### config.mk
export PLATFORM = ihp-sg13g2
export DESIGN_NAME = aes_gcm_seq_ctrl
export DESIGN_NICKNAME = d
export VERILOG_FILES = /design/src/rtl/aes_gcm_seq_ctrl.sv
export SDC_FILE = /design/constraint.sdc
export NUM_CORES = 1
export LEC_CHECK = 0
export BUFFER_PORTS_ARGS = -buffer_cell sg13g2_buf_4
export CAP_MARGIN = 20
export CORE_ASPECT_RATIO = 1.4
export CORE_MARGIN = 35
export CORE_UTILIZATION = 26
export CTS_CLUSTER_SIZE = 8
export DETAILED_ROUTE_END_ITERATION = 12
export PLACE_DENSITY = 0.46
export SKIP_LAST_GASP = 1
export SLEW_MARGIN = 25
export SYNTH_ARGS = -nofsm -noshare
export SYNTH_HDL_FRONTEND = slang
export SYNTH_SLANG_ARGS = --single-unit
### constraint.sdc
create_clock -name clk -period 5.2 [get_ports clk]
set_input_delay 0.78 -clock clk [delete_from_list [all_inputs] [get_ports clk]]
set_output_delay 0.78 -clock clk [all_outputs]
set_load 0.05 [all_outputs]
### src/rtl/aes_gcm_seq_ctrl.sv
`default_nettype none
// +--------------------------------------------------------------------------+
// | Module   : aes_gcm_seq_ctrl                                              |
// | Purpose  : AES-GCM phase controller. It sequences IDLE -> AAD -> payload |
// |            -> lengths -> tag around an external GHASH/CTR datapath,      |
// |            tracks stream byte counts against the programmed bit lengths, |
// |            builds the truncated tag and, in decrypt mode, checks it      |
// |            against a received tag.                                       |
// | Ports    : clk, rst_n (sync, active low)                                 |
// |            start/abort             - operation control                   |
// |            enc_mode, len_*_bits,   - operation setup, latched at start   |
// |            tag_len                                                       |
// |            aad_* / pld_*           - observed stream handshakes          |
// |            lens_done               - lengths block absorbed by GHASH     |
// |            tag_pre_xor*, tagmask*  - GHASH result and E(K,J0)            |
// |            tag_in, tag_in_we       - expected tag register write port    |
// |            phase, busy             - status                              |
// |            ghash_init, tagmask_start - datapath kick pulses              |
// |            tag_out*, auth_*        - results                             |
// |            len_err                 - length violation flag               |
// | Option   : `define AES_GCM_SEQ_CTRL_LEN_CHECK_EN enables length checking |
// |            (len_err, ERR phase). Without it len_err is tied low.         |
// | Revision : 1.0 - initial release                                         |
// +--------------------------------------------------------------------------+
module aes_gcm_seq_ctrl #(
  parameter int BUS_BYTES = 16,
  parameter int LEN_W     = 64
) (
  input  logic                 clk,
  input  logic                 rst_n,
  input  logic                 start,
  input  logic                 abort,
  input  logic                 enc_mode,
  input  logic [LEN_W-1:0]     len_aad_bits,
  input  logic [LEN_W-1:0]     len_pld_bits,
  input  logic [4:0]           tag_len,
  input  logic                 aad_valid,
  input  logic                 aad_ready,
  input  logic                 aad_last,
  input  logic [BUS_BYTES-1:0] aad_keep,
  input  logic                 pld_valid,
  input  logic                 pld_ready,
  input  logic                 pld_last,
  input  logic [BUS_BYTES-1:0] pld_keep,
  input  logic                 lens_done,
  input  logic [127:0]         tag_pre_xor,
  input  logic                 tag_pre_xor_valid,
  input  logic [127:0]         tagmask,
  input  logic                 tagmask_valid,
  input  logic [127:0]         tag_in,
  input  logic                 tag_in_we,
  output logic [2:0]           phase,
  output logic                 busy,
  output logic                 ghash_init,
  output logic                 tagmask_start,
  output logic [127:0]         tag_out,
  output logic                 tag_out_valid,
  output logic                 auth_done,
  output logic                 auth_fail,
  output logic                 len_err
);

  localparam int CNT_W = $clog2(BUS_BYTES) + 1;

  typedef enum logic [2:0] {
    PH_IDLE = 3'd0,
    PH_AAD  = 3'd1,
    PH_PLD  = 3'd2,
    PH_LENS = 3'd3,
    PH_TAG  = 3'd4,
    PH_DONE = 3'd5,
    PH_ERR  = 3'd6
  } phase_e;

  phase_e             state;
  logic               start_q;
  logic               mode_q;
  logic [4:0]         tag_len_q;
  logic [LEN_W-1:0]   rem_aad;
  logic [LEN_W-1:0]   rem_pld;
  logic [127:0]       tag_in_q;

  function automatic logic [CNT_W-1:0] popcnt(input logic [BUS_BYTES-1:0] k);
    logic [CNT_W-1:0] c;
    c = '0;
    for (int i = 0; i < BUS_BYTES; i++) c = c + CNT_W'(k[i]);
    return c;
  endfunction

  function automatic logic [4:0] clamp_tag_len(input logic [4:0] tl);
    if (tl < 5'd4)       return 5'd4;
    else if (tl > 5'd16) return 5'd16;
    else                 return tl;
  endfunction

  // ---------------------------------------------------------------- status
  assign phase = state;
  assign busy  = (state == PH_AAD) || (state == PH_PLD) ||
                 (state == PH_LENS) || (state == PH_TAG);

  // Start is edge triggered; abort masks it so a cancel cycle never begins
  // a new operation.
  logic start_acc;
  assign start_acc = start & ~start_q & ~busy & ~abort;

  // ------------------------------------------------------ beat accounting
  logic             aad_beat, pld_beat;
  logic [CNT_W-1:0] aad_bytes, pld_bytes;
  logic [LEN_W-1:0] aad_dec, pld_dec;
  logic [LEN_W-1:0] aad_rem_nxt, pld_rem_nxt;
  logic             aad_cmp, pld_cmp;
  logic             aad_viol, pld_viol;

  assign aad_beat  = (state == PH_AAD) & aad_valid & aad_ready;
  assign pld_beat  = (state == PH_PLD) & pld_valid & pld_ready;
  assign aad_bytes = popcnt(aad_keep);
  assign pld_bytes = popcnt(pld_keep);
  assign aad_dec   = LEN_W'(aad_bytes) << 3;
  assign pld_dec   = LEN_W'(pld_bytes) << 3;

  // Remaining bit counts saturate at zero instead of wrapping on overrun.
  assign aad_rem_nxt = (rem_aad > aad_dec) ? (rem_aad - aad_dec) : '0;
  assign pld_rem_nxt = (rem_pld > pld_dec) ? (rem_pld - pld_dec) : '0;
  assign aad_cmp     = (aad_rem_nxt == '0) | aad_last;
  assign pld_cmp     = (pld_rem_nxt == '0) | pld_last;

`ifdef AES_GCM_SEQ_CTRL_LEN_CHECK_EN
  // Underrun (early last), overrun (beat larger than what remains) and any
  // beat after the stream has already drained are all length violations.
  assign aad_viol = aad_beat & ((rem_aad == '0) | (aad_dec > rem_aad) |
                                (aad_last & (rem_aad > aad_dec)));
  assign pld_viol = pld_beat & ((rem_pld == '0) | (pld_dec > rem_pld) |
                                (pld_last & (rem_pld > pld_dec)));

  logic len_err_q;
  always_ff @(posedge clk) begin
    if (!rst_n) begin
      len_err_q <= 1'b0;
    end else if (abort || start_acc) begin
      len_err_q <= 1'b0;
    end else if (aad_viol || pld_viol) begin
      len_err_q <= 1'b1;
    end
  end
  assign len_err = len_err_q;
`else
  assign aad_viol = 1'b0;
  assign pld_viol = 1'b0;
  assign len_err  = 1'b0;
`endif

  // ------------------------------------------------------- tag generation
  logic [4:0]   drop_bytes;
  logic [127:0] keep_mask;
  logic [127:0] tag_full;
  logic         tag_mismatch;
  logic         tag_both_valid;

  // Truncation keeps the most-significant tag_len bytes, so the mask is an
  // all-ones word shifted left by the number of dropped bytes.
  assign drop_bytes     = 5'd16 - tag_len_q;
  assign keep_mask      = {128{1'b1}} << {drop_bytes, 3'b000};
  assign tag_full       = tag_pre_xor ^ tagmask;
  assign tag_mismatch   = |((tag_full ^ tag_in_q) & keep_mask);
  assign tag_both_valid = tag_pre_xor_valid & tagmask_valid;

  // ------------------------------------------------------------ sequencer
  always_ff @(posedge clk) begin
    if (!rst_n) begin
      state         <= PH_IDLE;
      start_q       <= 1'b0;
      mode_q        <= 1'b0;
      tag_len_q     <= '0;
      rem_aad       <= '0;
      rem_pld       <= '0;
      tag_in_q      <= '0;
      ghash_init    <= 1'b0;
      tagmask_start <= 1'b0;
      tag_out       <= '0;
      tag_out_valid <= 1'b0;
      auth_done     <= 1'b0;
      auth_fail     <= 1'b0;
    end else begin
      start_q       <= start;
      ghash_init    <= 1'b0;
      tagmask_start <= 1'b0;
      tag_out_valid <= 1'b0;
      auth_done     <= 1'b0;

      if (tag_in_we) tag_in_q <= tag_in;

      if (abort) begin
        state     <= PH_IDLE;
        rem_aad   <= '0;
        rem_pld   <= '0;
        auth_fail <= 1'b0;
      end else if (start_acc) begin
        mode_q     <= enc_mode;
        tag_len_q  <= clamp_tag_len(tag_len);
        rem_aad    <= len_aad_bits;
        rem_pld    <= len_pld_bits;
        auth_fail  <= 1'b0;
        tag_out    <= '0;
        ghash_init <= 1'b1;
        if (len_aad_bits != '0)      state <= PH_AAD;
        else if (len_pld_bits != '0) state <= PH_PLD;
        else                         state <= PH_LENS;
      end else begin
        case (state)
          PH_AAD: begin
            if (aad_beat) begin
              if (aad_viol) begin
                state <= PH_ERR;
              end else if (aad_cmp) begin
                rem_aad <= '0;
                state   <= (rem_pld != '0) ? PH_PLD : PH_LENS;
              end else begin
                rem_aad <= aad_rem_nxt;
              end
            end
          end
          PH_PLD: begin
            if (pld_beat) begin
              if (pld_viol) begin
                state <= PH_ERR;
              end else if (pld_cmp) begin
                rem_pld <= '0;
                state   <= PH_LENS;
              end else begin
                rem_pld <= pld_rem_nxt;
              end
            end
          end
          PH_LENS: begin
            if (lens_done) begin
              state         <= PH_TAG;
              tagmask_start <= 1'b1;
            end
          end
          PH_TAG: begin
            if (tag_both_valid) begin
              tag_out <= tag_full & keep_mask;
              if (mode_q) begin
                tag_out_valid <= 1'b1;
              end else begin
                auth_done <= 1'b1;
                auth_fail <= tag_mismatch;
              end
              state <= PH_DONE;
            end
          end
          default: ;
        endcase
      end
    end
  end

endmodule
`default_nettype wire

### ihp-sg13g2_excerpts/config.mk
# Some lines of ihp-sg13g2/config.mk
# The design's config.mk overrides what is set with ?=.
export DONT_USE_CELLS += \
sg13g2_lgcp_1 \
sg13g2_sighold \
sg13g2_slgcp_1 \
sg13g2_dfrbp_2
export IO_PLACER_V ?= Metal2
export IO_PLACER_H ?= Metal3
export MIN_ROUTING_LAYER    ?= Metal2
export MAX_ROUTING_LAYER    ?= Metal5
### ihp-sg13g2_excerpts/tech.lef
# Some lines of ihp-sg13g2/lef/sg13g2_tech.lef
LAYER Metal1
  TYPE ROUTING ;
  DIRECTION HORIZONTAL ;
  PITCH 0.42 ;
  WIDTH 0.16 ;
END Metal1
LAYER Metal2
  TYPE ROUTING ;
  DIRECTION VERTICAL ;
  PITCH 0.48 ;
  WIDTH 0.20 ;
END Metal2
LAYER Metal3
  TYPE ROUTING ;
  DIRECTION HORIZONTAL ;
  PITCH 0.42 ;
  WIDTH 0.20 ;
END Metal3
LAYER Metal4
  TYPE ROUTING ;
  DIRECTION VERTICAL ;
  PITCH 0.48 ;
  WIDTH 0.20 ;
END Metal4
LAYER Metal5
  TYPE ROUTING ;
  DIRECTION HORIZONTAL ;
  PITCH 0.42 ;
  WIDTH 0.20 ;
END Metal5
# Some lines of ihp-sg13g2/lef/sg13g2_stdcell.lef
SITE CoreSite
  CLASS CORE ;
  SIZE 0.48 BY 3.78 ;
END CoreSite
### ihp-sg13g2_excerpts/setRC.tcl
# Some lines of ihp-sg13g2/setRC.tcl
# kohm/um and pF/um, for estimates until the routed wires are extracted.
set_layer_rc -layer Metal2 -resistance 2.53519E-03 -capacitance 1.69121E-04
set_layer_rc -layer Metal3 -resistance 1.54329E-03 -capacitance 1.82832E-04
set_layer_rc -layer Metal4 -resistance 6.31424E-04 -capacitance 1.66454E-04
set_layer_rc -layer Metal5 -resistance 6.84051E-04 -capacitance 8.57431E-05
set_wire_rc -signal -resistance 2.07259E-03 -capacitance 1.73072E-04
set_wire_rc -clock -resistance 2.48603E-03 -capacitance 1.44812E-04
### ihp-sg13g2_excerpts/cells.lib
/* Excerpt of the cell library that the flow read, with its values unchanged. Cells: for some kinds
   of gate, the type with the most instances after synthesis. It also covers part of the worst setup
   path after synthesis. Delay tables are given for some arcs of that path. Where several tables fit
   an arc's edges, the slowest sets its delay; tables that set no delay on this path are left out.
   The other tables are samples, cut to their first index points. Everything else is left out. */
/* ihp-sg13g2/lib/sg13g2_stdcell_typ_1p20V_25C.lib */
library (sg13g2_stdcell_typ_1p20V_25C) {
  delay_model : table_lookup;
  capacitive_load_unit (1,pf);
  leakage_power_unit : "1pW";
  time_unit : "1ns";
  voltage_unit : "1V";
  nom_temperature : 25;
  nom_voltage : 1.2;
  operating_conditions (sg13g2_stdcell_typ_1p20V_25C) {
    process : 1;
    temperature : 25;
    voltage : 1.2;
  }
  power_lut_template (POWER_7x7ds1) {
    variable_1 : input_transition_time;
    variable_2 : total_output_net_capacitance;
  }
  lu_table_template (TIMING_DELAY_7x7ds1) {
    variable_1 : input_net_transition;
    variable_2 : total_output_net_capacitance;
  }
  power_lut_template (passive_POWER_7x1ds1) {
    variable_1 : input_transition_time;
  }
  cell (sg13g2_a21oi_1) {
    area : 9.072;
    cell_leakage_power : 114.477;
    pin (Y) {
      direction : "output";
      function : "!((A1*A2)+B1)";
    }
    pin (A1) {
      direction : "input";
      capacitance : 0.00301392;
      rise_capacitance : 0.00298592;
      fall_capacitance : 0.00304192;
    }
    pin (A2) {
      direction : "input";
      capacitance : 0.00304949;
      rise_capacitance : 0.00309582;
      fall_capacitance : 0.00300316;
    }
    pin (B1) {
      direction : "input";
      capacitance : 0.00287829;
      rise_capacitance : 0.0029488;
      fall_capacitance : 0.00280779;
    }
  }
  cell (sg13g2_dfrbpq_1) {
    area : 48.9888;
    cell_leakage_power : 510.516;
    pin (Q) {
      direction : "output";
      function : "IQ";
    }
    pin (CLK) {
      direction : "input";
      capacitance : 0.00276968;
      rise_capacitance : 0.00296935;
      fall_capacitance : 0.00253673;
      internal_power () {
        rise_power (passive_POWER_7x1ds1) {
          index_1 ("0.0186, 0.0966");
          values ( \
            "0.0110468, 0.0106605" \
          );
        }
      }
    }
    pin (D) {
      direction : "input";
      capacitance : 0.00141962;
      rise_capacitance : 0.00140953;
      fall_capacitance : 0.00142972;
    }
    pin (RESET_B) {
      direction : "input";
      capacitance : 0.00508666;
      rise_capacitance : 0.00509659;
      fall_capacitance : 0.00507838;
    }
    ff (IQ,IQN) {
      clear : "RESET_B'";
      clocked_on : "CLK";
      next_state : "D";
    }
  }
  cell (sg13g2_nand2_1) {
    area : 7.2576;
    cell_leakage_power : 81.2456;
    pin (Y) {
      direction : "output";
      function : "!(A*B)";
    }
    pin (A) {
      direction : "input";
      capacitance : 0.00288593;
      rise_capacitance : 0.00292764;
      fall_capacitance : 0.00284422;
    }
    pin (B) {
      direction : "input";
      capacitance : 0.00297812;
      rise_capacitance : 0.00309603;
      fall_capacitance : 0.0028602;
    }
  }
  cell (sg13g2_nor2_1) {
    area : 7.2576;
    cell_leakage_power : 82.9235;
    pin (Y) {
      direction : "output";
      function : "!(A+B)";
    }
    pin (A) {
      direction : "input";
      capacitance : 0.00304068;
      rise_capacitance : 0.00301218;
      fall_capacitance : 0.00306918;
    }
    pin (B) {
      direction : "input";
      capacitance : 0.00291906;
      rise_capacitance : 0.00299277;
      fall_capacitance : 0.00284534;
    }
  }
  cell (sg13g2_nor4_2) {
    area : 21.7728;
    pin (Y) {
      direction : "output";
      function : "!(A+B+C+D)";
      timing () {
        related_pin : "C";
        timing_sense : negative_unate;
        timing_type : combinational;
        cell_fall (TIMING_DELAY_7x7ds1) {
          index_1 ("0.0186, 0.0966, 0.174, 0.3294, 0.6408, 1.263, 2.5074");
          index_2 ("0.001, 0.0468, 0.078, 0.1296, 0.216, 0.36, 0.6");
          values ( \
            "0.0275481, 0.0803355, 0.11506, 0.172353, 0.268342, 0.427584, 0.693231", \
            "0.0563988, 0.127426, 0.164539, 0.222797, 0.318519, 0.477956, 0.743689", \
            "0.0725338, 0.163737, 0.206705, 0.269577, 0.367603, 0.527173, 0.792734", \
            "0.0937531, 0.218597, 0.27262, 0.348712, 0.458127, 0.6236, 0.890092", \
            "0.120818, 0.298236, 0.372583, 0.47204, 0.608102, 0.79967, 1.08326", \
            "0.151237, 0.408192, 0.514596, 0.651285, 0.836147, 1.08047, 1.41856", \
            "0.178892, 0.543418, 0.701357, 0.902814, 1.15899, 1.49804, 1.93899" \
          );
        }
      }
    }
    pin (A) {
      direction : "input";
      capacitance : 0.00575888;
      rise_capacitance : 0.00569235;
      fall_capacitance : 0.0058254;
    }
    pin (B) {
      direction : "input";
      capacitance : 0.00571716;
      rise_capacitance : 0.00569981;
      fall_capacitance : 0.0057345;
    }
    pin (C) {
      direction : "input";
      capacitance : 0.00567206;
      rise_capacitance : 0.00570015;
      fall_capacitance : 0.00564397;
    }
    pin (D) {
      direction : "input";
      capacitance : 0.00553397;
      rise_capacitance : 0.00571868;
      fall_capacitance : 0.00534926;
    }
  }
  cell (sg13g2_xor2_1) {
    area : 14.5152;
    cell_leakage_power : 184.817;
    pin (X) {
      direction : "output";
      function : "(A^B)";
      timing () {
        related_pin : "B";
        timing_sense : positive_unate;
        timing_type : combinational;
        when : "!A";
        cell_fall (TIMING_DELAY_7x7ds1) {
          index_1 ("0.0186, 0.0966, 0.174, 0.3294, 0.6408, 1.263, 2.5074");
          index_2 ("0.001, 0.0234, 0.039, 0.0648, 0.108, 0.18, 0.3");
          values ( \
            "0.0809645, 0.141876, 0.177067, 0.234528, 0.330408, 0.490294, 0.756544", \
            "0.112178, 0.174534, 0.210026, 0.267472, 0.363279, 0.522967, 0.78912", \
            "0.133433, 0.197358, 0.233275, 0.290774, 0.386687, 0.546587, 0.812502", \
            "0.163567, 0.230612, 0.266597, 0.324382, 0.420676, 0.5805, 0.846538", \
            "0.203263, 0.277128, 0.313833, 0.37142, 0.467291, 0.6271, 0.893498", \
            "0.253888, 0.337879, 0.376417, 0.43392, 0.530161, 0.689753, 0.955462", \
            "0.313236, 0.417072, 0.460775, 0.52154, 0.618794, 0.779204, 1.04564" \
          );
        }
      }
      internal_power () {
        related_pin : "B";
        rise_power (POWER_7x7ds1) {
          index_1 ("0.0186, 0.0966");
          index_2 ("0.001, 0.0234, 0.039");
          values ( \
            "0.00742155, 0.00698425, 0.00675817", \
            "0.00669373, 0.00663575, 0.00648968" \
          );
        }
      }
    }
    pin (A) {
      direction : "input";
      capacitance : 0.00574527;
      rise_capacitance : 0.00581365;
      fall_capacitance : 0.00567688;
    }
    pin (B) {
      direction : "input";
      capacitance : 0.00513561;
      rise_capacitance : 0.00521677;
      fall_capacitance : 0.00505445;
    }
  }
}
* Cells and area after synthesis, for the excerpt's cell types *
cells by type
  cell                           count  area of all instances (um^2)
  dfrbpq_1                       399    19,546.5
  nand2_1                        257    1,865.2
  nor2_1                         245    1,778.1
  a21oi_1                        237    2,150.1
  xor2_1                         229    3,324.0
  nor4_2                         7      152.4
  types not in the excerpt (35)  1,604  17,022.8
  all cells                      2,978  45,839.1

* Cell delays on the worst setup path before layout *
Ideal clock, no wire load.

launch
  path type = input to register
  input arrival = 0.7800 ns

arc by arc
  cell      pins   transitions  input transition (ns)  load (pF)  cell delay (ns)  arrival at the output (ns)
  buf_2     A->X   rise->rise   0.0000                 0.0166     0.0710           0.8510
  xnor2_1   B->Y   rise->rise   0.0447                 0.0102     0.1123           0.9633
  mux2_1    S->X   rise->fall   0.1160                 0.0058     0.1914           1.1547
  a21o_1    A2->X  fall->fall   0.0433                 0.0022     0.1140           1.2687
  buf_1     A->X   fall->fall   0.0258                 0.0209     0.1048           1.3735
  nor4_1    A->Y   fall->rise   0.0725                 0.0057     0.1894           1.5630
  nor4_2    C->Y   rise->fall   0.1590                 0.0050     0.0771           1.6401
  xor2_1    B->X   fall->fall   0.0552                 0.0036     0.1026           1.7427
  buf_4     A->X   fall->fall   0.0574                 0.0257     0.0983           1.8410
  o21ai_1   A2->Y  fall->rise   0.0355                 0.0027     0.0767           1.9176
  buf_2     A->X   rise->rise   0.0657                 0.0121     0.0958           2.0134
  a21o_2    A1->X  rise->rise   0.0382                 0.0087     0.1089           2.1223
  buf_8     A->X   rise->rise   0.0365                 0.0171     0.0709           2.1932
  a21oi_2   A1->Y  rise->fall   0.0230                 0.0109     0.0589           2.2521
  or3_1     A->X   fall->fall   0.0560                 0.0036     0.1544           2.4065
  buf_4     A->X   fall->fall   0.0362                 0.0202     0.0842           2.4907
  a221oi_1  B1->Y  fall->rise   0.0309                 0.0087     0.1689           2.6597
  buf_8     A->X   rise->rise   0.1774                 0.0378     0.1341           2.7937
  nand4_1   D->Y   rise->fall   0.0391                 0.0026     0.1023           2.8961
  buf_2     A->X   fall->fall   0.0814                 0.0100     0.1026           2.9986
  or3_1     C->X   fall->fall   0.0307                 0.0028     0.1230           3.1216
  a21o_1    A2->X  fall->fall   0.0336                 0.0060     0.1210           3.2426
  a21oi_2   A2->Y  fall->rise   0.0366                 0.0014     0.0586           3.3011

end of the path
  arrival = 3.3011 ns
  required time = 5.0756 ns
  setup slack = 1.7745 ns

==> impl.org <==
** STA
- The worst path uses 77.66% of the clock period.
- The number of hold-slack violations in the final timing report is 0.
- The final number of max-transition violations was 0.
- Number of max-fanout violations in the final report :: 0
- Slew @ Worst Pin :: 0.7148 ns
- The smallest clock period supported by the final layout is computed as 4.038 ns.
- Total Negative Setup Slacks :: 0 ns
- Worst Slack Setup Final :: 1.162 ns
- Tightest slew margin relative to the limit :: 71.49%
- Setup skew after layout :: 0.009301 ns
- Setup repair after global routing missed its margin :: false
- Max Clk Rate :: 247.6 MHz
- Setup violations remaining at the end of the flow were counted as 0.
- Hold is met by 0.2729 ns.

** Routing
- Detailed-route wire length :: 156200 µm
- DRT iter0 DRCs :: 975
- DRC :: 0
- Once detail routing completed, the nets flagged for antenna violations numbered 0.
- Post-detailed-route wirelength per cell :: 38.53 µm
- Before antenna repair, the detailed router went through 5 iterations.
- Via density per instance :: 5.768
- Routed vias :: 23390

** Die
- From bottom edge to top edge, the die measures 566.8 µm.
- Core Footprint :: 174300 µm²
- Tap insertion was completed with 0 tapcells.
- Number of I/O pins :: 702
- Initial Utilization :: 26.30%
- Die area :: 240800 µm²
- Width of the chip :: 424.9 µm
- Placement row count :: 130

** Synthesis
- In this run the biggest area consumer among cell types represents 42.64% of the synthesized area.
- Avg Synthesized Cell Area :: 15.39 µm²
- In the synthesized netlist, the number of instances is 2978.
- Unique cell type count in the Yosys netlist :: 41
- Number of storage elements in the synthesis netlist :: 399
- Most used DFF post-synth :: dfrbpq_1
- After synthesis the cells add up to 45840 µm².
- Of all cell types, the one taking the most synthesized area is dfrbpq_1.
- By area the synthesized netlist is led by dfrbpq_1, xor2_1, a21oi_1.
- For this run, the number of Yosys warnings is 1.
- By instance count, the leading cell after synthesis is dfrbpq_1.
- Part of the Yosys area used for sequential elements :: 42.64%
- Counting instances in the post-synthesis netlist gives the leading cell types as dfrbpq_1, nand2_1, nor2_1.

** Place
- Sum of net half-perimeters after detailed placement :: 134200 µm
- The placed instances occupy a cell area of 57640 µm².
- In this run the tool buffered the top-level ports with 700 buffer cells.
- At the placement stage, the worst setup path has a slack of 0.9431 ns.
- Final weighted congestion in routability-driven placement :: 0.6160

** Final layout
- Summing all flip-flop and latch instances after layout gives 19550 µm².
- Cell area after layout :: 60590 µm²
- Proportion of layout cells with a drive suffix above 1 :: 19.61%
- The filler cells instantiated in the layout total 11470.
- Area of the multi-input gates :: 23190 µm²
- Fin nets :: 4614
- For this run, the share of the core covered by cells in the final layout is 34.76%.
- The number of antenna diodes in the final layout is 0.
- Layout-stage area growth over the synthesis result :: 32.17%

** Clock tree
- Clock latency of the later-clocked register in the worst-skew pair :: 0.31 ns
- After clock tree synthesis, the flow added hold-fix buffers numbering 0.
- PostCTS Resize Cnt :: 0
- Clock buffer count from CTS :: 59
- After clock tree synthesis, the setup repair step added 0 buffers.
- The H-tree was split into 3 levels.
- Counting every sink on the clock net gives 399.
- Reg clk slew, reported paths :: 0.03 ns
- CTS tree :: built
- Counting along the longest clock path gives a buffer depth of 3.
- CTS placed an instance of buf_16 at the clock tree root.

** Global routing
- Global routing usage summed across all routing layers :: 8.164%
- Global routing finished with a remaining overflow of 0.
- Entering global routing, the biggest net connects 9 pins.
- Vias in the first global route :: 25030
- The initial antenna violation count is 0.
- Global-route wire length before repair :: 215200 µm

** Critical path
- Setup CP Type :: in -> reg
- The number of cells on the worst reg-to-reg path is 16.
- In this run the number of cells on the critical path is 17.
- Biggest cell delay along the critical path :: 0.60 ns
- Data on the critical path arrives at its endpoint at 4.22 ns.
- Among all stages on the critical path, the largest delay is contributed by a221oi_1.
- Worst Setup End Kind :: flip-flop
- Peak fanout along the critical path :: 8
- Broken down by cell family, the worst path's largest delay share belongs to compound AO/OA/AOI/OAI gates.
- The signal on the critical path passes through buf_4 -> o21ai_1 -> nand4_1 -> a21oi_1 -> nor4_1 -> nor4_2 -> xor2_1 -> o21ai_1 -> a21o_2 -> a22oi_1 -> or3_1 -> a221oi_1 -> buf_2 -> nand3_1 -> a21o_1 -> a221oi_1 -> nor2_1.
- CP required :: 5.38 ns
- Together, buffers and inverters on the worst path number 2.
- STA classifies the critical path startpoint as a primary input.

** Power
- Leakage :: 7439 nW
- Dividing total power by cell area gives a power density of 144.3 nW/µm².
- IR analysis of the VDD net gives a maximum drop of 0.002844 V.

** Min path
- Along the worst hold path, the cell count comes to 1.
- The path class of the tightest hold or removal check is reg -> reg.

** Run
- Maximum Capacitance Violations :: 0

** Status
- The flow ran to the end, and the final reports show no timing, DRC or antenna violations.
==> placed cells by master (no fill, tap or decap), types with 74 or more instances in the layout <==
cell	synthesis	final
nor3_1	74	74
nand3_1	101	101
xnor2_1	146	146
a21o_1	85	85
nor2_1	245	245
a21oi_1	237	237
tiehi	1	399
xor2_1	229	229
nand2_1	257	257
nor4_1	80	80
buf_4	24	700
o21ai_1	142	142
a22oi_1	141	141
nand2b_1	157	157
dfrbpq_1	399	399
buf_1	224	221
==> final timing paths <==
path | from | endpoint | slack (ns)
max | pld_keep[7] | rem_pld[40] | 1.16
min | mode_q | auth_done | 0.27
max reg2reg | rem_aad[35] | rem_aad[22] | 1.84
min reg2reg | mode_q | auth_done | 0.27
==> per-stage QoR <==
step / total power, mW / cells
after global routing: 9.074 / 4055
after detailed placement: 5.923 / 3989
after floorplan: 5.472 / 3376
after CTS: 8.789 / 4055
final: 8.742 / 4055
after global placement: 5.923 / 3989
==> per-layer routing <==
metal	part of all wire (%)	vias up	track usage, %	routed length, µm
Metal3	50	273	14.86	78550
Metal1	-	12320	-	-
Metal5	0	-	0	0
Metal4	1.1	0	0.04826	1782
Metal2	49	10790	17.98	75910
==> layout make-up <==
| cell class | instances | share of cell area [%] |
|---|---|---|
| inverter | 41 | 0.3683 |
| sequential | 399 | 32.26 |
| timing repair buffer | 922 | 19.43 |
| multi-input combinational | 2227 | 38.28 |
| clock inverter | 1 | 0.008983 |
| tie | 400 | 4.791 |
| clock buffer | 65 | 4.866 |
==> registers in the layout, indices dropped and copies added, names as in the netlist, 3 cells and up <==
register,cells
phase,3
tag_len_q,5
rem_pld,64
tag_in_q,128
tag_out,128
rem_aad,64
==> where the power goes <==
group	switching (mW)	internal (mW)
logic	0.873	0.722
registers	0.0403	4.25
clock network	1.03	1.82
==> cell families after synthesis <==
group | Yosys count | synth area share (%)
AOI/OAI and AO/OA | 665 | 15.09
other | 2 | 0.03167
xor gates and xnor gates | 375 | 11.87
buffers and inverters | 350 | 6.745
and+or+nand+nor | 1166 | 22.78
muxes | 21 | 0.8312
DFF | 399 | 42.64
==> worst register-to-register path: stages, from the launching register on <==
cell and delay [ns]:
dfrbpq_1 0.23, or3_1 0.20, or4_1 0.25, nor4_2 0.22, nand3b_1 0.31, or3_1 0.27
nor3_1 0.27, nand2_2 0.16, nor2_2 0.08, and4_1 0.17, a21o_1 0.07, a221oi_1 0.07
and3_2 0.16, nand2_1 0.18, buf_1 0.24, buf_1 0.25, o21ai_1 0.11
Power figures use the tool's default switching activity.
